`config.mk`:
```
export PLATFORM = asap7
export DESIGN_NAME = uart_rx_fifo_flat
export DESIGN_NICKNAME = d
export VERILOG_FILES = /design/src/rtl/uart_rx_fifo_if.sv /design/src/rtl/uart_rx_fifo.sv /design/src/flat_wrapper.sv
export SDC_FILE = /design/constraint.sdc
export NUM_CORES = 1
export LEC_CHECK = 0
export ABC_AREA = 1
export BUFFER_PORTS_ARGS = -buffer_cell BUFx4_ASAP7_75t_R
export CORE_UTILIZATION = 30
export CORNER = TC
export DETAILED_ROUTE_END_ITERATION = 16
export GPL_TIMING_DRIVEN = 0
export HOLD_SLACK_MARGIN = 8.0
export PLACE_DENSITY = 0.57
export SYNTH_ARGS = -nofsm -noshare
export SYNTH_HDL_FRONTEND = slang
export SYNTH_SLANG_ARGS = --single-unit
export TNS_END_PERCENT = 10
```
`constraint.sdc`:
```
# times in ps, capacitances in fF
create_clock -name clk -period 884 [get_ports clk]
set_input_delay 176.8 -clock clk [delete_from_list [all_inputs] [get_ports clk]]
set_output_delay 176.8 -clock clk [all_outputs]
set_load 10 [all_outputs]
```
`src/rtl/uart_rx_fifo_if.sv`:
```
// Receive-side FIFO bus: receiver strobes in, register-interface controls,
// occupancy and error status out. master drives, slave is the FIFO.
interface uart_rx_fifo_if #(
   parameter int DATA_BITS = 8,
   parameter int DEPTH     = 16
);
   localparam int CW = $clog2(DEPTH) + 1;

   logic                 rx_done;
   logic [DATA_BITS-1:0] rx_data;
   logic                 rx_error_in;
   logic                 s_tick;
   logic                 rd_en;
   logic                 flush;
   logic                 ovr_clr;
   logic                 ferr_clr;
   logic [DATA_BITS-1:0] rd_data;
   logic                 empty;
   logic                 full;
   logic [CW-1:0]        count;
   logic                 overrun;
   logic                 frame_err;
   logic                 rx_timeout;

   modport master (
      output rx_done, rx_data, rx_error_in, s_tick,
      output rd_en, flush, ovr_clr, ferr_clr,
      input  rd_data, empty, full, count,
      input  overrun, frame_err, rx_timeout
   );

   modport slave (
      input  rx_done, rx_data, rx_error_in, s_tick,
      input  rd_en, flush, ovr_clr, ferr_clr,
      output rd_data, empty, full, count,
      output overrun, frame_err, rx_timeout
   );
endinterface

```
`src/rtl/uart_rx_fifo.sv`:
```
// UART receive FIFO, first-word-fall-through, with sticky error flags.
// Optional character timeout built when UART_RX_FIFO_TIMEOUT_EN is defined.
module uart_rx_fifo #(
   parameter int DATA_BITS     = 8,
   parameter int DEPTH         = 16,
   parameter int TIMEOUT_TICKS = 64
) (
   input  logic           clk,
   input  logic           PRESETn,
   uart_rx_fifo_if.slave  bus
);
   localparam int AW = $clog2(DEPTH);
   localparam int CW = AW + 1;

   logic [DATA_BITS-1:0] mem_q [DEPTH];
   logic [AW-1:0]        wr_ptr_q, wr_ptr_d;
   logic [AW-1:0]        rd_ptr_q, rd_ptr_d;
   logic [CW-1:0]        count_q, count_d;
   logic                 overrun_q, overrun_d;
   logic                 ferr_q, ferr_d;
   logic                 err_hist_q, err_hist_d;
   logic                 empty, full;
   logic                 do_push, do_pop;
   logic                 ovr_set, ferr_set;

   assign empty = (count_q == '0);
   assign full  = (count_q == CW'(DEPTH));

   // Push/pop qualification; flush wins over both
   always_comb begin
      do_pop   = bus.rd_en && !empty && !bus.flush;
      do_push  = bus.rx_done && !bus.flush
                 && (!full || (bus.rd_en && !empty));
      ovr_set  = bus.rx_done && full && !bus.rd_en;
      ferr_set = bus.rx_error_in && !err_hist_q;
   end

   // Next-state for pointers, occupancy and sticky flags
   always_comb begin
      wr_ptr_d   = wr_ptr_q;
      rd_ptr_d   = rd_ptr_q;
      count_d    = count_q;
      err_hist_d = bus.rx_error_in;
      overrun_d  = ovr_set || (overrun_q && !bus.ovr_clr);
      ferr_d     = ferr_set || (ferr_q && !bus.ferr_clr);
      if (bus.flush) begin
         wr_ptr_d = '0;
         rd_ptr_d = '0;
         count_d  = '0;
      end else begin
         if (do_push) wr_ptr_d = wr_ptr_q + AW'(1);
         if (do_pop)  rd_ptr_d = rd_ptr_q + AW'(1);
         if (do_push && !do_pop)
            count_d = count_q + CW'(1);
         else if (do_pop && !do_push)
            count_d = count_q - CW'(1);
      end
   end

   // Control state register
   always_ff @(posedge clk or negedge PRESETn) begin
      if (!PRESETn) begin
         wr_ptr_q   <= '0;
         rd_ptr_q   <= '0;
         count_q    <= '0;
         overrun_q  <= 1'b0;
         ferr_q     <= 1'b0;
         err_hist_q <= 1'b0;
      end else begin
         wr_ptr_q   <= wr_ptr_d;
         rd_ptr_q   <= rd_ptr_d;
         count_q    <= count_d;
         overrun_q  <= overrun_d;
         ferr_q     <= ferr_d;
         err_hist_q <= err_hist_d;
      end
   end

   // Character storage; contents deliberately not reset
   always_ff @(posedge clk) begin
      if (do_push) mem_q[wr_ptr_q] <= bus.rx_data;
   end

`ifdef UART_RX_FIFO_TIMEOUT_EN
   localparam int TW = $clog2(TIMEOUT_TICKS + 1);

   logic [TW-1:0] tmo_q, tmo_d;

   // Idle counter: restarts on any traffic, saturates at the limit
   always_comb begin
      tmo_d = tmo_q;
      if (do_push || do_pop || bus.flush || empty)
         tmo_d = '0;
      else if (bus.s_tick && tmo_q != TW'(TIMEOUT_TICKS))
         tmo_d = tmo_q + TW'(1);
   end

   // Timeout counter register
   always_ff @(posedge clk or negedge PRESETn) begin
      if (!PRESETn) tmo_q <= '0;
      else          tmo_q <= tmo_d;
   end

   assign bus.rx_timeout = (tmo_q == TW'(TIMEOUT_TICKS));
`else
   assign bus.rx_timeout = 1'b0;
`endif

   assign bus.rd_data   = mem_q[rd_ptr_q];
   assign bus.empty     = empty;
   assign bus.full      = full;
   assign bus.count     = count_q;
   assign bus.overrun   = overrun_q;
   assign bus.frame_err = ferr_q;
endmodule

```
`src/flat_wrapper.sv`:
```
// flat-port wrapper written by rule: the top's interface ports become plain ports
module uart_rx_fifo_flat 
#(
   parameter int DATA_BITS     = 8,
   parameter int DEPTH         = 16,
   parameter int TIMEOUT_TICKS = 64
)
  (clk, PRESETn, bus_rx_done, bus_rx_data, bus_rx_error_in, bus_s_tick, bus_rd_en, bus_flush, bus_ovr_clr, bus_ferr_clr, bus_rd_data, bus_empty, bus_full, bus_count, bus_overrun, bus_frame_err, bus_rx_timeout);
  uart_rx_fifo_if #(.DATA_BITS(DATA_BITS), .DEPTH(DEPTH)) bus_i ();
  input  logic clk;
  input  logic PRESETn;
  input wire logic [$bits(bus_i.rx_done)-1:0] bus_rx_done;
  input wire logic [$bits(bus_i.rx_data)-1:0] bus_rx_data;
  input wire logic [$bits(bus_i.rx_error_in)-1:0] bus_rx_error_in;
  input wire logic [$bits(bus_i.s_tick)-1:0] bus_s_tick;
  input wire logic [$bits(bus_i.rd_en)-1:0] bus_rd_en;
  input wire logic [$bits(bus_i.flush)-1:0] bus_flush;
  input wire logic [$bits(bus_i.ovr_clr)-1:0] bus_ovr_clr;
  input wire logic [$bits(bus_i.ferr_clr)-1:0] bus_ferr_clr;
  output wire logic [$bits(bus_i.rd_data)-1:0] bus_rd_data;
  output wire logic [$bits(bus_i.empty)-1:0] bus_empty;
  output wire logic [$bits(bus_i.full)-1:0] bus_full;
  output wire logic [$bits(bus_i.count)-1:0] bus_count;
  output wire logic [$bits(bus_i.overrun)-1:0] bus_overrun;
  output wire logic [$bits(bus_i.frame_err)-1:0] bus_frame_err;
  output wire logic [$bits(bus_i.rx_timeout)-1:0] bus_rx_timeout;
  assign bus_i.rx_done = bus_rx_done;
  assign bus_i.rx_data = bus_rx_data;
  assign bus_i.rx_error_in = bus_rx_error_in;
  assign bus_i.s_tick = bus_s_tick;
  assign bus_i.rd_en = bus_rd_en;
  assign bus_i.flush = bus_flush;
  assign bus_i.ovr_clr = bus_ovr_clr;
  assign bus_i.ferr_clr = bus_ferr_clr;
  assign bus_rd_data = bus_i.rd_data;
  assign bus_empty = bus_i.empty;
  assign bus_full = bus_i.full;
  assign bus_count = bus_i.count;
  assign bus_overrun = bus_i.overrun;
  assign bus_frame_err = bus_i.frame_err;
  assign bus_rx_timeout = bus_i.rx_timeout;
  uart_rx_fifo #(.DATA_BITS(DATA_BITS), .DEPTH(DEPTH), .TIMEOUT_TICKS(TIMEOUT_TICKS)) u_core (.clk(clk), .PRESETn(PRESETn), .bus(bus_i));
endmodule
```
`asap7_excerpts/config.mk`:
```
# Excerpt of asap7/config.mk
# The design's config.mk overrides what is set with ?=.
export DONT_USE_CELLS          = *x1p*_ASAP7* *xp*_ASAP7*
export DONT_USE_CELLS          += SDF* ICG*
export IO_PLACER_H             ?= M4
export IO_PLACER_V             ?= M5
export MIN_ROUTING_LAYER       ?= M2
export MIN_CLK_ROUTING_LAYER   ?= M4
export MAX_ROUTING_LAYER       ?= M7
```
`asap7_excerpts/tech.lef`:
```
# Excerpt of asap7/lef/asap7_tech_1x_201209.lef
LAYER M2
  TYPE ROUTING ;
  DIRECTION HORIZONTAL ;
  WIDTH 0.018 ;
  PITCH 0.045 0.036 ;
END M2
LAYER M3
  TYPE ROUTING ;
  DIRECTION VERTICAL ;
  PITCH 0.036 ;
  WIDTH 0.018 ;
END M3
LAYER M4
  TYPE ROUTING ;
  DIRECTION HORIZONTAL ;
  PITCH 0.048 ;
  WIDTH 0.024 ;
END M4
LAYER M5
  TYPE ROUTING ;
  DIRECTION VERTICAL ;
  PITCH 0.048 ;
  WIDTH 0.024 ;
END M5
LAYER M6
  TYPE ROUTING ;
  DIRECTION HORIZONTAL ;
  PITCH 0.064 ;
  WIDTH 0.032 ;
END M6
LAYER M7
  TYPE ROUTING ;
  DIRECTION VERTICAL ;
  PITCH 0.064 ;
  WIDTH 0.032 ;
  TYPE ROUTING ;
  DIRECTION VERTICAL ;
END M7
# Excerpt of asap7/lef/asap7sc7p5t_28_R_1x_220121a.lef
SITE asap7sc7p5t
  CLASS CORE ;
  SIZE 0.054 BY 0.270 ;
END asap7sc7p5t
```
`asap7_excerpts/setRC.tcl`:
```
# Excerpt of asap7/setRC.tcl
# kohm/um and fF/um, for estimates until the routed wires are extracted.
set_layer_rc -layer M2 -resistance 4.62311E-02 -capacitance 1.84542E-01
set_layer_rc -layer M3 -resistance 3.63251E-02 -capacitance 1.53955E-01
set_layer_rc -layer M4 -resistance 2.03083E-02 -capacitance 1.89434E-01
set_layer_rc -layer M5 -resistance 1.93005E-02 -capacitance 1.71593E-01
set_layer_rc -layer M6 -resistance 1.18619E-02 -capacitance 1.76146E-01
set_layer_rc -layer M7 -resistance 1.25311E-02 -capacitance 1.47030E-01
set_wire_rc -signal -resistance 3.23151E-02 -capacitance 1.73323E-01
set_wire_rc -clock -resistance 5.13971E-02 -capacitance 1.44549E-01
```
`asap7_excerpts/cells.lib`:
```
/* An excerpt, not the whole library; the values are those that the flow read. It holds, for a
   selection of cell families, the type with the most instances after synthesis (run 1). It also
   covers part of the worst setup path after layout (run 1). Some of that path's arcs have their
   delay table, in full. Units and nominal conditions, the same in each file, are given once. Other
   cells, attributes and tables are omitted. */
/* asap7/lib/NLDM/asap7sc7p5t_AO_RVT_TT_nldm_211120.lib.gz */
library (asap7sc7p5t_AO_RVT_TT_nldm_211120) {
  delay_model : table_lookup;
  capacitive_load_unit (1,ff);
  leakage_power_unit : "1pW";
  time_unit : "1ps";
  voltage_unit : "1V";
  nom_temperature : 25;
  nom_voltage : 0.7;
  operating_conditions (PVT_0P7V_25C) {
    process : 1;
    temperature : 25;
    voltage : 0.7;
  }
  cell (AOI21x1_ASAP7_75t_R) {
    area : 0.11664;
    leakage_power () {
      value : 126.959;
    }
    pin (Y) {
      direction : output;
      function : "(!A1 * !B) + (!A2 * !B)";
    }
    pin (A1) {
      direction : input;
      capacitance : 1.11252;
    }
    pin (A2) {
      direction : input;
      capacitance : 0.963289;
    }
    pin (B) {
      direction : input;
      capacitance : 1.13437;
    }
  }
}
/* asap7/lib/NLDM/asap7sc7p5t_INVBUF_RVT_TT_nldm_220122.lib.gz */
library (asap7sc7p5t_INVBUF_RVT_TT_nldm_211120) {
  lu_table_template (delay_template_7x7_x1) {
    variable_1 : input_net_transition;
    variable_2 : total_output_net_capacitance;
  }
  cell (BUFx2_ASAP7_75t_R) {
    area : 0.0729;
    pin (Y) {
      direction : output;
      function : "A";
      timing () {
        related_pin : "A";
        timing_sense : positive_unate;
        timing_type : combinational;
        cell_rise (delay_template_7x7_x1) {
          index_1 ("5, 10, 20, 40, 80, 160, 320");
          index_2 ("1.44, 2.88, 5.76, 11.52, 23.04, 46.08, 92.16");
          values ( \
            "17.1391, 20.4947, 26.5415, 38.1179, 60.9729, 106.576, 197.685", \
            "18.9382, 22.2233, 28.3809, 39.8884, 62.7182, 108.327, 199.436", \
            "22.2077, 25.515, 31.5351, 43.0399, 65.9169, 111.526, 202.637", \
            "27.6291, 31.04, 37.1229, 48.6769, 71.4952, 117.088, 208.215", \
            "34.9755, 38.488, 44.615, 56.2311, 79.1033, 124.755, 215.846", \
            "44.65, 48.4698, 54.6971, 66.3408, 89.2373, 135.164, 226.117", \
            "56.8816, 61.3067, 67.9985, 79.7046, 102.412, 148.057, 239.265" \
          );
        }
      }
    }
    pin (A) {
      direction : input;
      capacitance : 0.534279;
    }
  }
}
/* asap7/lib/NLDM/asap7sc7p5t_SEQ_RVT_TT_nldm_220123.lib */
library (asap7sc7p5t_SEQ_RVT_TT_nldm_220123) {
  cell (DFFHQNx1_ASAP7_75t_R) {
    area : 0.2916;
    leakage_power () {
      value : 229.737;
    }
    pin (QN) {
      direction : output;
      function : "IQN";
    }
    pin (CLK) {
      direction : input;
      capacitance : 0.474736;
    }
    pin (D) {
      direction : input;
      capacitance : 0.558822;
    }
    ff (IQN,IQNN) {
      clocked_on : "CLK";
      next_state : "!D";
    }
  }
}
/* asap7/lib/NLDM/asap7sc7p5t_SIMPLE_RVT_TT_nldm_211120.lib.gz */
library (asap7sc7p5t_SIMPLE_RVT_TT_nldm_211120) {
  lu_table_template (delay_template_7x7_x1) {
    variable_1 : input_net_transition;
    variable_2 : total_output_net_capacitance;
  }
  cell (NOR2x1_ASAP7_75t_R) {
    area : 0.08748;
    leakage_power () {
      value : 82.0628;
    }
    pin (Y) {
      direction : output;
      function : "(!A * !B)";
    }
    pin (A) {
      direction : input;
      capacitance : 1.00136;
    }
    pin (B) {
      direction : input;
      capacitance : 1.01718;
    }
  }
  cell (OR3x1_ASAP7_75t_R) {
    area : 0.08748;
    pin (Y) {
      direction : output;
      function : "(A) + (B) + (C)";
      timing () {
        related_pin : "B";
        timing_sense : positive_unate;
        timing_type : combinational;
        cell_fall (delay_template_7x7_x1) {
          index_1 ("5, 10, 20, 40, 80, 160, 320");
          index_2 ("0.72, 1.44, 2.88, 5.76, 11.52, 23.04, 46.08");
          values ( \
            "27.4302, 31.0292, 36.947, 47.2419, 66.3424, 103.807, 178.462", \
            "28.5706, 32.1562, 38.094, 48.3869, 67.5059, 104.964, 179.622", \
            "30.9661, 34.5532, 40.4876, 50.7821, 69.9154, 107.366, 182.025", \
            "35.4464, 39.0772, 45.0603, 55.3883, 74.5117, 111.955, 186.613", \
            "42.1911, 46.0072, 52.2006, 62.8343, 82.1971, 119.682, 194.327", \
            "52.2049, 56.285, 62.7755, 73.5906, 93.0974, 131.046, 205.641", \
            "67.7803, 72.1708, 79.2073, 90.3937, 110.074, 147.822, 223.104" \
          );
        }
      }
    }
    pin (A) {
      direction : input;
      capacitance : 0.591509;
    }
    pin (B) {
      direction : input;
      capacitance : 0.553062;
    }
    pin (C) {
      direction : input;
      capacitance : 0.553348;
    }
  }
}
```
## Word-level counts from Yosys, hierarchy flattened

Memories as Yosys holds them, arrays and structs flattened.
Cells that the tools add are included.

| word-level totals | value |
|---|---|
| bits in registers | 16 |
| memory bits (writable) | 128 |
| input port bits | 17 |
| output and inout bits | 18 |
| memories | 1 |

| operators by class | value |
|---|---|
| $add $sub $neg | 4 |
| equality and inequality tests | 1 |
| muxes and demuxes | 9 |
| reduce and logical (&&, ||, !) cells | 27 |

Memory list:

| name | depth | width | rd ports | clocked after Yosys merged registers in | write ports | RTL line | source |
|---|---|---|---|---|---|---|---|
| u_core.mem_q | 16 | 8 | 1 | 0 | 1 | uart_rx_fifo.sv:15 | `logic [DATA_BITS-1:0] mem_q [DEPTH];` |

Operators with widths:

| cell | number |
|---|---|
| $mux 4 | 4 |
| $mux 5 | 3 |
| $logic_and 1x1->1 | 11 |
| $logic_not 1->1 | 9 |
| $add 4x1->4 const B | 2 |
| $add 5x1->5 const B | 1 |
| $eq 5x5->1 const B | 1 |
| $logic_not 5->1 | 1 |
| $sub 5x1->5 const B | 1 |
| $reduce_bool 2->1 | 2 |
| $logic_or 1x1->1 | 3 |
| $reduce_bool 3->1 | 1 |
| $mux 1 | 2 |

## Depth between registers and ports, before layout

Gate-level depths: netlist (run 1).

| logic depth | value |
|---|---|
| depth after elaboration | 10 |
| gate-level depth with buffers | 12 |
| mapped depth without buffers | 12 |

## Least setup slack after synthesis (run 1)

OpenSTA, ideal clock, no wires.

| timing path | value |
|---|---|
| kind | input to register |
| start | input bus_flush |
| end | register u_core.count_q[3], in the netlist u_core.bus.count[3] |
| arrival time | 461.2 ps |
| required time | 855.5 ps |
| path slack | 394.2 ps |
| cell stages on the path | 12 |
| cell sequence | INVx4 > AND2x4 > INVx2 > AOI21x1 > NAND2x1 > INVx1 > FAx1 > INVx1 > FAx1 > XOR2x2 > XOR2x2 > OAI21x1 |

| between the ends | value |
|---|---|
| cells in the longest elaborated chain, start to end | 6 |
| elaborated cells between the ends (all ways) | 11 |
| classes of those cells | mux (2); reduce/logical (9) |

Ends and longest elaborated chain:

| element | RTL line | source |
|---|---|---|
| from (decl) | flat_wrapper.sv:17 | `input wire logic [$bits(bus_i.flush)-1:0] bus_flush;` |
| $logic_not 1->1 | uart_rx_fifo.sv:31, uart_rx_fifo.sv:32 |  |
| $logic_and 1x1->1, on equally long branches | uart_rx_fifo.sv:32, uart_rx_fifo.sv:31 |  |
| $logic_and 1x1->1 or $logic_not 1->1 (tied branches) | uart_rx_fifo.sv:33, uart_rx_fifo.sv:53 |  |
| $logic_and 1x1->1 or $logic_not 1->1 (tied branches) | uart_rx_fifo.sv:53, uart_rx_fifo.sv:55 |  |
| $mux 5 or $logic_and 1x1->1 (tied branches) | uart_rx_fifo.sv:53, uart_rx_fifo.sv:55 |  |
| $mux 5 or $reduce_bool 3->1 (tied branches) | - |  |
| to (signal assigned) | uart_rx_fifo.sv:72 | `count_q <= count_d;` |
| to (decl) | uart_rx_fifo.sv:18 | `logic [CW-1:0] count_q, count_d;` |

Parallel ways exist; a longest one is shown, timed or not.
A chain may end at the register's enable or synchronous reset.

## Final worst setup path (run 1)

| timing path | value |
|---|---|
| start | register u_core.rd_ptr_q[0] |
| end | output bus_rd_data[7] |

| between the ends | value |
|---|---|
| cells in the longest elaborated chain, start to end | 1 |

Ends and longest elaborated chain:

| element | RTL line | source |
|---|---|---|
| from (decl) | uart_rx_fifo.sv:17 | `logic [AW-1:0] rd_ptr_q, rd_ptr_d;` |
| from (signal assigned) | uart_rx_fifo.sv:71 | `rd_ptr_q <= rd_ptr_d;` |
| $mem_v2 16x8 | - |  |
| to (decl) | flat_wrapper.sv:20 | `output wire logic [$bits(bus_i.rd_data)-1:0] bus_rd_data;` |

No other way between the ends.

## The excerpt's cells in the synthesized netlist (run 1)

Instances and area:

| cell type | number | area of all instances (µm²) |
|---|---|---|
| AOI21x1 | 167 | 19.479 |
| DFFHQNx1 | 128 | 37.325 |
| NOR2x1 | 123 | 10.760 |
| BUFx2 | 39 | 2.843 |
| OR3x1 | 16 | 1.400 |
| other types (29) | 278 | 33.009 |
| all cells | 751 | 104.816 |

## Worst setup path after layout (run 1), arc by arc

Extracted parasitics: loads include the wires, and delays are computed at the effective capacitance, not at the whole load.

| launch | value |
|---|---|
| kind | register to output |
| launch clock arrival | 84.8 ps |

Arc by arc:

| cell type | arc | edges | wire delay to the input (ps) | input transition (ps) | load (fF) | cell delay (ps) |
|---|---|---|---|---|---|---|
| DFFASRHQNx1 | CLK to QN | rise to fall | 0.0 | 15.3 | 0.57 | 54.5 |
| BUFx2 | A to Y | fall to fall | 0.0 | 19.4 | 8.01 | 33.4 |
| INVx1 | A to Y | fall to rise | 3.7 | 36.7 | 5.33 | 36.7 |
| BUFx2 | A to Y | rise to rise | 0.4 | 54.1 | 9.74 | 47.0 |
| BUFx2 | A to Y | rise to rise | 0.8 | 49.4 | 13.48 | 52.4 |
| AOI21x1 | A2 to Y | rise to fall | 4.8 | 68.6 | 1.11 | 18.6 |
| OR3x1 | B to Y | fall to fall | 0.2 | 20.8 | 1.84 | 36.2 |
| AO22x1 | B2 to Y | fall to fall | 0.5 | 20.4 | 1.53 | 32.1 |
| BUFx4 | A to Y | fall to fall | 0.4 | 16.8 | 10.17 | 38.0 |

| end of the path | value |
|---|---|
| arrival time | 445.6 ps |
| required time | 707.2 ps |
| path slack | 261.6 ps |

==> results of run 1 <==
layer usage:
metal / up-vias / GRT usage [%] / routed length, µm
M7: - / 0 / 0
M5: 0 / 1.423 / 37
M6: 0 / 0 / 0
M3: 281 / 13.92 / 1188
M1: 2614 / - / -
M2: 3881 / 17.68 / 1096
M4: 29 / 1.529 / 149
report_power, final:
| part | internal [W] | switching, W | total [W] |
|---|---|---|---|
| clock | 0.000117 | 0.0000868 | 0.000204 |
| combinational | 0.0000858 | 0.000133 | 0.000219 |
| sequential | 0.000230 | 0.0000215 | 0.000252 |
| total | 0.000434 | 0.000241 | 0.000675 |
final timing paths:
kind | end | depth (start not counted) | slack [ps] | from
worst max-delay path | bus_rd_data[7] | 8 | 262 | u_core.rd_ptr_q[0]
worst min-delay path | u_core.mem_q[7][2] | 1 | 52 | u_core.mem_q[7][2]
worst max register to register | u_core.bus.count[3] | 11 | 456 | u_core.bus.count[0]
worst min register to register | u_core.mem_q[7][2] | 1 | 52 | u_core.mem_q[7][2]
max in group asynchronous | u_core.bus.frame_err | 1 | 767 | PRESETn
min in group asynchronous | u_core.bus.count[4] | 1 | 93 | PRESETn
through the flow:
| step | instances | power (W) | instance area (µm²) | util (%) |
|---|---|---|---|---|
| floorplan | 766 | 0.0004301 | 105.5 | - |
| global placement | 926 | 0.0004768 | 111.9 | 32.71 |
| detailed placement | 926 | 0.0004780 | 111.9 | 32.71 |
| CTS | 958 | 0.0006781 | 118.2 | 34.57 |
| global route | 958 | 0.0006933 | 118.2 | 34.57 |
| finish | 958 | 0.0006746 | 118.2 | 34.57 |
final cells by class:
| type | instances | area share [%] |
|---|---|---|
| Tie cell | 17 | 0.6289 |
| Inverter | 27 | 1.048 |
| Clock buffer | 22 | 3.959 |
| Clock inverter | 10 | 1.406 |
| Tap cell | 136 | 3.354 |
| Buffer | 58 | 5.253 |
| Multi-Input combinational cell | 520 | 45.58 |
| Sequential cell | 144 | 36.70 |
| Timing Repair Buffer | 24 | 2.072 |
critical path, delay by kind of cell (launching register included):
kind                   cells  cell delay (ps)
and+or+nand+nor            1               36
AOI/OAI and AO/OA          2               51
buffers and inverters      5              208
DFF                        1               55
flip-flops by register name, indices dropped and copies added, names as in the netlist:
signal / count
u_core.err_hist_q: 1
u_core.wr_ptr_q: 4
u_core.rd_ptr_q: 4
u_core.mem_q: 128
u_core.bus.frame_err: 1
u_core.bus.overrun: 1
u_core.bus.count: 5
cells in the final DEF, fill, tap and decap left out, types with 2 or more instances in the layout:
cell type	netlist	final
DFFASRHQNx1	16	16
NAND2x1	25	25
OA211x2	2	2
FAx1	2	2
INVx1	25	25
TIEHIx1	1	16
BUFx12f	8	8
AND2x2	12	12
NOR2x1	123	123
BUFx2	39	39
AND3x4	3	3
NAND2x2	11	11
AO21x1	107	107
XOR2x2	3	3
INVx5	0	3
NOR2x2	14	14
OR3x1	16	16
BUFx4	1	26
AO22x1	8	8
BUFx10	0	17
OAI21x1	9	9
OA21x2	8	8
DFFHQNx1	128	128
AOI21x1	167	167
BUFx4f	8	10
CKINVDCx6p67	0	2
BUFx24	0	2
INVx3	0	3
AND3x1	5	5
cell families (layout without fill, tap and decap cells):
logic type | count (synthesis) | in the layout | share of synthesized area, %
AOI/OAI and AO/OA | 304 | 304 | 30.98
and+or+nand+nor | 211 | 211 | 19.59
DFF | 144 | 144 | 41.40
buffers and inverters | 85 | 141 | 7.108
xor gates and xnor gates | 3 | 3 | 0.4590
adders and majority gates | 2 | 2 | 0.3895
other | 2 | 17 | 0.08346
==> impl_results.md, run 1 <==
- CTS tree: built
- Share of flip-flops with an asynchronous set or reset: 11.11%
- Hold Crit Class: register to register
- HPWL after DPL: 1791 µm
- Min Hold Slack: 52.17 ps
- Global route total overflow: 0
- Cell with the largest stage delay on the worst path: DFFASRHQNx1
- Starting DRC count in detailed routing: 151
- Post-route setup slack: 261.6 ps
- Count of pins over their slew limit: 0
- Routed WL: 2472 µm
- Die width: 20.69 µm
- Ranking of synthesized cells by area: DFFHQNx1, AOI21x1, NOR2x1
- Leak: 109.9 nW
- Largest net degree at the start of global routing: 17
- Worst Setup Path Type: register to primary output
- Top FF cell, synth: DFFHQNx1
- Cts bufs inserted: 17
- Port-buffer cells: 24
- Drt pass-1 iters: 3
- Clock transition at the registers of the reported paths: 19 ps
- Fmax: 1607 MHz
- Via count: 6805
- Gp weighted congestion: 0.5666
- Synth top cells by count: AOI21x1, DFFHQNx1, NOR2x1, AO21x1, BUFx2
- Most common cell in the synthesized netlist: AOI21x1
- Post-Route Skew: 4.737 ps
- Initial Util: 30.64%
- DIE AREA: 428.1 µm²
- Register area share after synthesis: 41.40%
- Post-Syn Instances: 751
- Io pins: 35
- CP arrival: 446 ps
- Startpoint Class: register
- CP max stage delay: 55 ps
- Sequential cell area: 43.39 µm²
- # hold bufs at CTS: 0
- DRC Markers: 0
- Synthesized cell area: 104.8 µm²
- Drt wl/cell: 2.580 µm
- Most used cell, CP: BUFx2
- Sum of negative setup slack: 0 ps
- Vias/cell: 7.103
- CTS resizes: 0
- Row count: 68
- First-pass GRT wire length: 3665 µm
- Clock Latency Late Sink: 85 ps
- Vias in the first global route: 6178
- Remaining antenna violation count: 0
- Clk buf depth: 2
- Area leader, netlist: DFFHQNx1
- Post-place setup slack: 335.7 ps
- Final #Nets: 828
- Worst path required time: 707 ps
- Crit-path max FO: 10
- Status: finished clean
- Crit path cell chain: BUFx2, INVx1, BUFx2, BUFx2, AOI21x1, OR3x1, AO22x1, BUFx4
- MaxCap Viol Count: 0
- CTS root buf: BUFx4
- CTS sink cnt: 144
- GRT Total Usage: 7.112%
- Die Ht: 20.69 µm
- Power per cell area: 5706 nW/µm²
- H-tree Lvls: 4
- Core area: 342.0 µm²
- FF+latch count, synth: 144
- Post-synth top area share: 35.61%
- Synth warn: 1
- Final worst-path cycle share: 70.41%
- Area growth syn-to-layout: 12.80%
- Multi-input gate area: 53.89 µm²
- CP endpoint kind: primary output
- Share of layout cells above drive strength 1: 20.92%
- Fillers: 1588
- Diode count: 0
- Worst Tran Pin Value: 121.1 ps
- RSZ-0062 raised after global routing: no
- Syn avg cell area: 0.1396 µm²
- Relative slew slack: 62.16%
- Min cycle time layout: 622.4 ps
- Endpoints failing hold: 0
- Cell variety after synth: 34
- # Post-CTS Setup Buffers: 0
- # setup viols final: 0
- Worst vdd ir: 1508 µV
Note: power is estimated with default switching activity, not from simulation.
==> run 2: changes to the inputs <==
- ABC_AREA: 1 -> 0
- clock period: 884 -> 650 ps (I/O delays scaled with it)
==> run 2 against run 1 <==
Against the previous run:
- non-clock buffer count rose by 19
- setup slack got worse by 160 ps
- synthesized cell count up 9.5%
- highest routed layer unchanged
- sequential share of layout area barely moved
- final area about the same
- clock-buffer cell count is 1 higher
- global-route usage is 0.10 points lower
- total power rose by 52%
- core utilization grew 0.088 points
- first-iteration DRC count shrank 2.6%
- clock power up 41%
- area after synthesis fell by 0.53%
==> impl_results.md, run 2 <==
- Most common cell in the synthesized netlist: NAND2x1
- H-tree Lvls: 4
- Final worst-path cycle share: 84.48%
- Worst R2R End: u_core.bus.count[3]
- Hold Crit Class: input pin to async pin
- CTS tree: built
- Post-synth top area share: 35.80%
- Fmax: 1821 MHz
- Sum of negative setup slack: 0 ps
- Vias/cell: 7.039
- Largest net degree at the start of global routing: 17
- Startpoint Class: register
- Post-Syn Instances: 822
- Endpoints failing hold: 0
- Commonest non-fill, non-tap cells in the layout: NAND2x1, DFFHQNx1, INVx1, AO21x1, OA211x2
- Relative slew slack: 66.29%
- CP max stage delay: 73 ps
- Fillers: 1587
- Drt wl/cell: 2.364 µm
- Row count: 68
- Io pins: 35
- CTS sink cnt: 144
- Clk buf depth: 2
- # setup viols final: 0
- # Post-CTS Setup Buffers: 0
- RSZ-0062 raised after global routing: no
- Status: finished clean
- Port-buffer cells: 25
- Core area: 341.1 µm²
- Max reg flops: 128
- FF+latch count, synth: 144
- Crit-path leading delay family: buffers and inverters
- Clock Latency Late Sink: 86 ps
- HPWL after DPL: 1734 µm
- Via count: 7250
- Synth warn: 1
- Clock transition at the registers of the reported paths: 18 ps
- MaxCap Viol Count: 0
- Vias in the first global route: 6551
- DRC Markers: 0
- Largest reg by FF count: u_core.mem_q
- Cell with the largest stage delay on the worst path: DFFASRHQNx1
- Reg2Reg Depth: 10
- Initial Util: 30.57%
- Count of pins over their slew limit: 0
- Crit path cell chain: BUFx2, BUFx2, OA211x2, OR3x1, AND3x1, AO21x1, BUFx4
- Area leader, netlist: DFFHQNx1
- # hold bufs at CTS: 0
- Synthesized cell area: 104.3 µm²
- Global route total overflow: 0
- Die width: 20.64 µm
- First-pass GRT wire length: 3656 µm
- CP arrival: 419 ps
- Diode count: 0
- Register area share after synthesis: 41.62%
- DIE AREA: 426.1 µm²
- Die Ht: 20.64 µm
- Routed WL: 2435 µm
- Worst path required time: 520 ps
- Share of flip-flops with an asynchronous set or reset: 11.11%
- Worst Tran Pin Value: 107.9 ps
- CTS resizes: 0
- FF-to-FF setup slack: 266 ps
- Crit-path max FO: 10
- Commonest non-fill, non-tap cell in the layout: NAND2x1
- Total power: 0.001025 W
- Area growth syn-to-layout: 13.35%
- Min cycle time layout: 549.1 ps
- Worst Setup Path Type: register to primary output
- CP Buf/Inv Count: 3
- Share of layout cells above drive strength 1: 31.54%
- Worst vdd ir: 2634 µV
- GRT Total Usage: 7.010%
- Drt pass-1 iters: 4
- Leak: 108.4 nW
- Gp weighted congestion: 0.5817
- Starting DRC count in detailed routing: 147
- Top FF cell, synth: DFFHQNx1
- Syn avg cell area: 0.1268 µm²
- Power per cell area: 8670 nW/µm²
- RR Startpoint: u_core.bus.count[0]
- Cell variety after synth: 37
- Post-Route Skew: 6.018 ps
- Most used cell, CP: BUFx2
- Final #Nets: 900
- CTS root buf: BUFx4
- Ranking of synthesized cells by area: DFFHQNx1, NAND2x1, AO21x1
- Cts bufs inserted: 17
- CP endpoint kind: primary output
- Remaining antenna violation count: 0
- Synth top cells by count: NAND2x1, DFFHQNx1, INVx1, AO21x1, OA211x2
==> run 2: cell count changes in the layout (fill, tap and decap cells not counted), sizes merged, moves of 20 or more <==
cell	change
BUF	+20
NAND2	+101
AO21	-24
OAI21	+34
NOR2	-96
INV	+53
OA21	+46
AOI21	-164
OA211	+56
==> run 2: logic make-up after synthesis <==
group           share of synthesized area (%)
flops                                   41.62
simple gates                            23.26
other cells                           0.08390
compound gates                          25.10
fa+ha+maj                              0.3916
xor+xnor                               0.1538
buf+inv                                 9.397
==> run 2: how the worst max path moves through the flow <==
stage | startpoint | to | slack (ps) | cells after the start
6_report | u_core.rd_ptr_q[1] | bus_rd_data[7] | 101 | 7
5_1_grt | u_core.rd_ptr_q[1] | bus_rd_data[7] | 86 | 7
4_1_cts | u_core.rd_ptr_q[1] | bus_rd_data[7] | 99 | 7
3_5_place_dp | u_core.rd_ptr_q[1] | bus_rd_data[7] | 193 | 7
3_3_place_gp | u_core.rd_ptr_q[1] | bus_rd_data[7] | 194 | 7
2_1_floorplan | bus_flush | u_core.bus.count[3] | 223 | 10
==> run 2: through the flow <==
stage / hold WS (ps) / instance area [µm²] / utilization, % / instances / setup WS, ps
2_1_floorplan: 49.69 / 104.9 / - / 837 / 222.9
3_3_place_gp: 51.08 / 111.4 / 32.67 / 998 / 193.8
3_5_place_dp: 51.47 / 111.4 / 32.67 / 998 / 192.8
4_1_cts: 45.64 / 118.2 / 34.65 / 1030 / 98.54
5_1_grt: 43.81 / 118.2 / 34.65 / 1030 / 86.18
6_report: 48.47 / 118.2 / 34.65 / 1030 / 100.9
==> run 2: layer usage <==
layer | wire length [µm] | up-vias | GRT usage [%]
M5 | 45 | 0 | 1.636
M1 | - | 2819 | -
M6 | 0 | 0 | 0
M2 | 1055 | 4047 | 16.91
M7 | 0 | - | 0
M3 | 1163 | 342 | 13.64
M4 | 171 | 42 | 1.979
==> run 2: layout make-up <==
type | instances | area [µm²] | area share [%]
multi-input cells | 518 | 50.99 | 43.14
flip-flops and latches | 144 | 43.39 | 36.71
plain buffers | 76 | 6.211 | 5.255
clock buffers | 23 | 4.986 | 4.219
well taps | 136 | 3.966 | 3.356
inverters | 82 | 3.587 | 3.035
repair buffers | 25 | 2.552 | 2.159
clock inverters | 9 | 1.764 | 1.493
tie cells | 17 | 0.7436 | 0.6292
==> run 2: power breakdown <==
| part | switching [W] | total (W) | internal, W | leakage, nW |
|---|---|---|---|---|
| clock network | 0.000119 | 0.000288 | 0.000169 | 8.68 |
| logic | 0.000213 | 0.000390 | 0.000176 | 69.1 |
| registers | 0.0000301 | 0.000347 | 0.000317 | 30.6 |
==> run 3: changes to the inputs <==
- PLACE_DENSITY: 0.57 -> 0.59
- clock period: 650 -> 480 ps (I/O delays scaled with it)
==> run 3 against run 2 <==
Against the previous run:
- sequential power grew 35%
- critical path depth increased by 1
- setup slack worse by 89 ps
- sequential cell count stayed put
- wire length shrank 0.62%
- via count fell by 0.97%
- worst hold slack worse by 35 ps
- clock skew decreased by 0.64 ps
- core utilization decreased by 0.068 points
- non-clock buffer count up 1
- total power increased by 33%
- highest routed layer unchanged
==> impl_results.md, run 3 (synthesis gave the netlist of run 2 again) <==
- # hold bufs at CTS: 0
- Switch Pwr: 0.0004950 W
- Diode count: 0
- Gp weighted congestion: 0.5628
- Io pins: 35
- Min cycle time layout: 468.5 ps
- DRC Markers: 0
- Fmax: 2134 MHz
- Crit-path max FO: 10
- Via count: 7180
- Relative slew slack: 68.36%
- RR Startpoint: u_core.bus.count[0]
- Commonest non-fill, non-tap cell in the layout: NAND2x1
- DIE AREA: 426.1 µm²
- Switching part of the total: 36.23%
- Area growth syn-to-layout: 13.13%
- Routed WL: 2420 µm
- Count of pins over their slew limit: 0
- Power per cell area: 11590 nW/µm²
- Core area: 341.1 µm²
- Drt wl/cell: 2.347 µm
- CTS tree: built
- Worst Setup Path Type: register to primary output
- M3 wire len: 1189 µm
- Clock transition at the registers of the reported paths: 17 ps
- Cts bufs inserted: 17
- Vias in the first global route: 6447
- Final Util: 34.58%
- Worst Tran Pin Value: 101.2 ps
- H-tree Lvls: 4
- CP endpoint kind: primary output
- Row count: 68
- WL M4: 165 µm
- Post-Route Skew: 5.381 ps
- Clock network fraction of total power: 25.8%
- Leak: 109.3 nW
- Hold Crit Class: input pin to async pin
- Clk buf depth: 2
- Worst path required time: 384 ps
- First-pass GRT wire length: 3613 µm
- Commonest non-fill, non-tap cells in the layout: NAND2x1, DFFHQNx1, INVx1, AO21x1, OA211x2
- # setup viols final: 0
- Largest reg by FF count: u_core.mem_q
- Comb power frac: 39.8%
- Die width: 20.64 µm
- Vias/cell: 6.964
- Endpoints failing hold: 0
- Initial Util: 30.57%
- Final #Nets: 901
- CP arrival: 373 ps
- Fillers: 1588
- Max reg flops: 128
- Status: finished clean
- Total power: 0.001366 W
- Worst Setup SP: u_core.rd_ptr_q[1]
- Remaining antenna violation count: 0
- Largest net degree at the start of global routing: 17
- Reg power frac: 34.4%
- Die Ht: 20.64 µm
- CTS sink cnt: 144
- Drt pass-1 iters: 3
- Sum of negative setup slack: 0 ps
- CTS root buf: BUFx4
- RSZ-0062 raised after global routing: no
- Final worst-path cycle share: 97.61%
- Wire length on M2: 1036 µm
- Internal cell power: 0.0008714 W
- Startpoint Class: register
- Share of layout cells above drive strength 1: 31.73%
- Clock Latency Late Sink: 85 ps
- MaxCap Viol Count: 0
- HPWL after DPL: 1733 µm
- Worst vdd ir: 3715 µV
- Port-buffer cells: 25
- Starting DRC count in detailed routing: 215
- Global route total overflow: 0
- GRT Total Usage: 6.903%
-- run 3: cell types whose count changed in the layout (fill, tap and decap cells not counted) --
cell and delta:
INVx1 -1, BUFx2 -15, BUFx4 -8, BUFx6f +6
BUFx4f +10, INVx6 +2, BUFx24 -2, INVx5 +2
BUFx3 +8, CKINVDCx5p33 -2, INVx2 +1
-- run 3: worst max-delay path, cell delays in order (launching register included) --
cell         delay [ps]
DFFASRHQNx1          64
BUFx3                27
INVx2                12
BUFx6f               21
OA211x2              38
OR3x1                30
OA211x2              35
AO21x1               30
BUFx6f               27
-- run 3: final timing paths --
| check | endpoint | slack [ps] | cells past startpoint |
|---|---|---|---|
| setup / recovery | bus_rd_data[2] | 11 | 8 |
| hold / removal | u_core.err_hist_q | 14 | 1 |
| setup reg to reg | u_core.bus.count[3] | 95 | 10 |
| hold reg to reg | u_core.mem_q[6][7] | 51 | 1 |
| max in group asynchronous | u_core.wr_ptr_q[3] | 442 | 1 |
| min in group clk | u_core.err_hist_q | 20 | 1 |
-- run 3: final cells by class --
class / instances / area, µm² / share of cell area (%)
well taps: 136 / 3.966 / 3.362
tie cells: 17 / 0.7436 / 0.6304
flip-flops and latches: 144 / 43.39 / 36.79
plain buffers: 76 / 6.780 / 5.748
clock inverters: 11 / 1.560 / 1.323
clock buffers: 21 / 4.112 / 3.486
inverters: 82 / 3.601 / 3.053
repair buffers: 26 / 2.814 / 2.386
multi-input cells: 518 / 50.99 / 43.23
-- run 3: through the flow --
stage	hold WS [ps]	worst slack [ps]	cells	cell area (µm²)
after floorplan	49.69	86.90	837	104.9
after global placement	50.93	58.23	998	111.4
after detailed placement	51.49	57.90	998	111.4
after CTS	13.05	0.09598	1031	117.4
after global routing	8.462	0.02537	1031	118.0
final	13.68	11.46	1031	118.0
-- run 3: power groups by stage --
stage                     logic [W]  registers (W)  clock network [W]
after floorplan            0.000427       0.000478                  0
after global placement     0.000527       0.000482                  0
after detailed placement   0.000527       0.000482                  0
after CTS                  0.000536       0.000471           0.000355
after global routing       0.000565       0.000473           0.000366
final                      0.000544       0.000470           0.000352
-- run 3: repair_timing --
action,4_1_cts,5_1_grt
setup buffers,1,0
resized for setup,14,22
endpoints found under the setup margin,8,8
-- run 3: routing by layer --
layer | global-route usage (%) | vias to the layer above | part of all wire, %
M7 | 0 | - | 0
M6 | 0 | 0 | 0
M5 | 1.258 | 0 | 1.2
M4 | 1.643 | 36 | 6.8
M3 | 14.05 | 349 | 49
M2 | 16.51 | 3974 | 43
M1 | - | 2821 | -
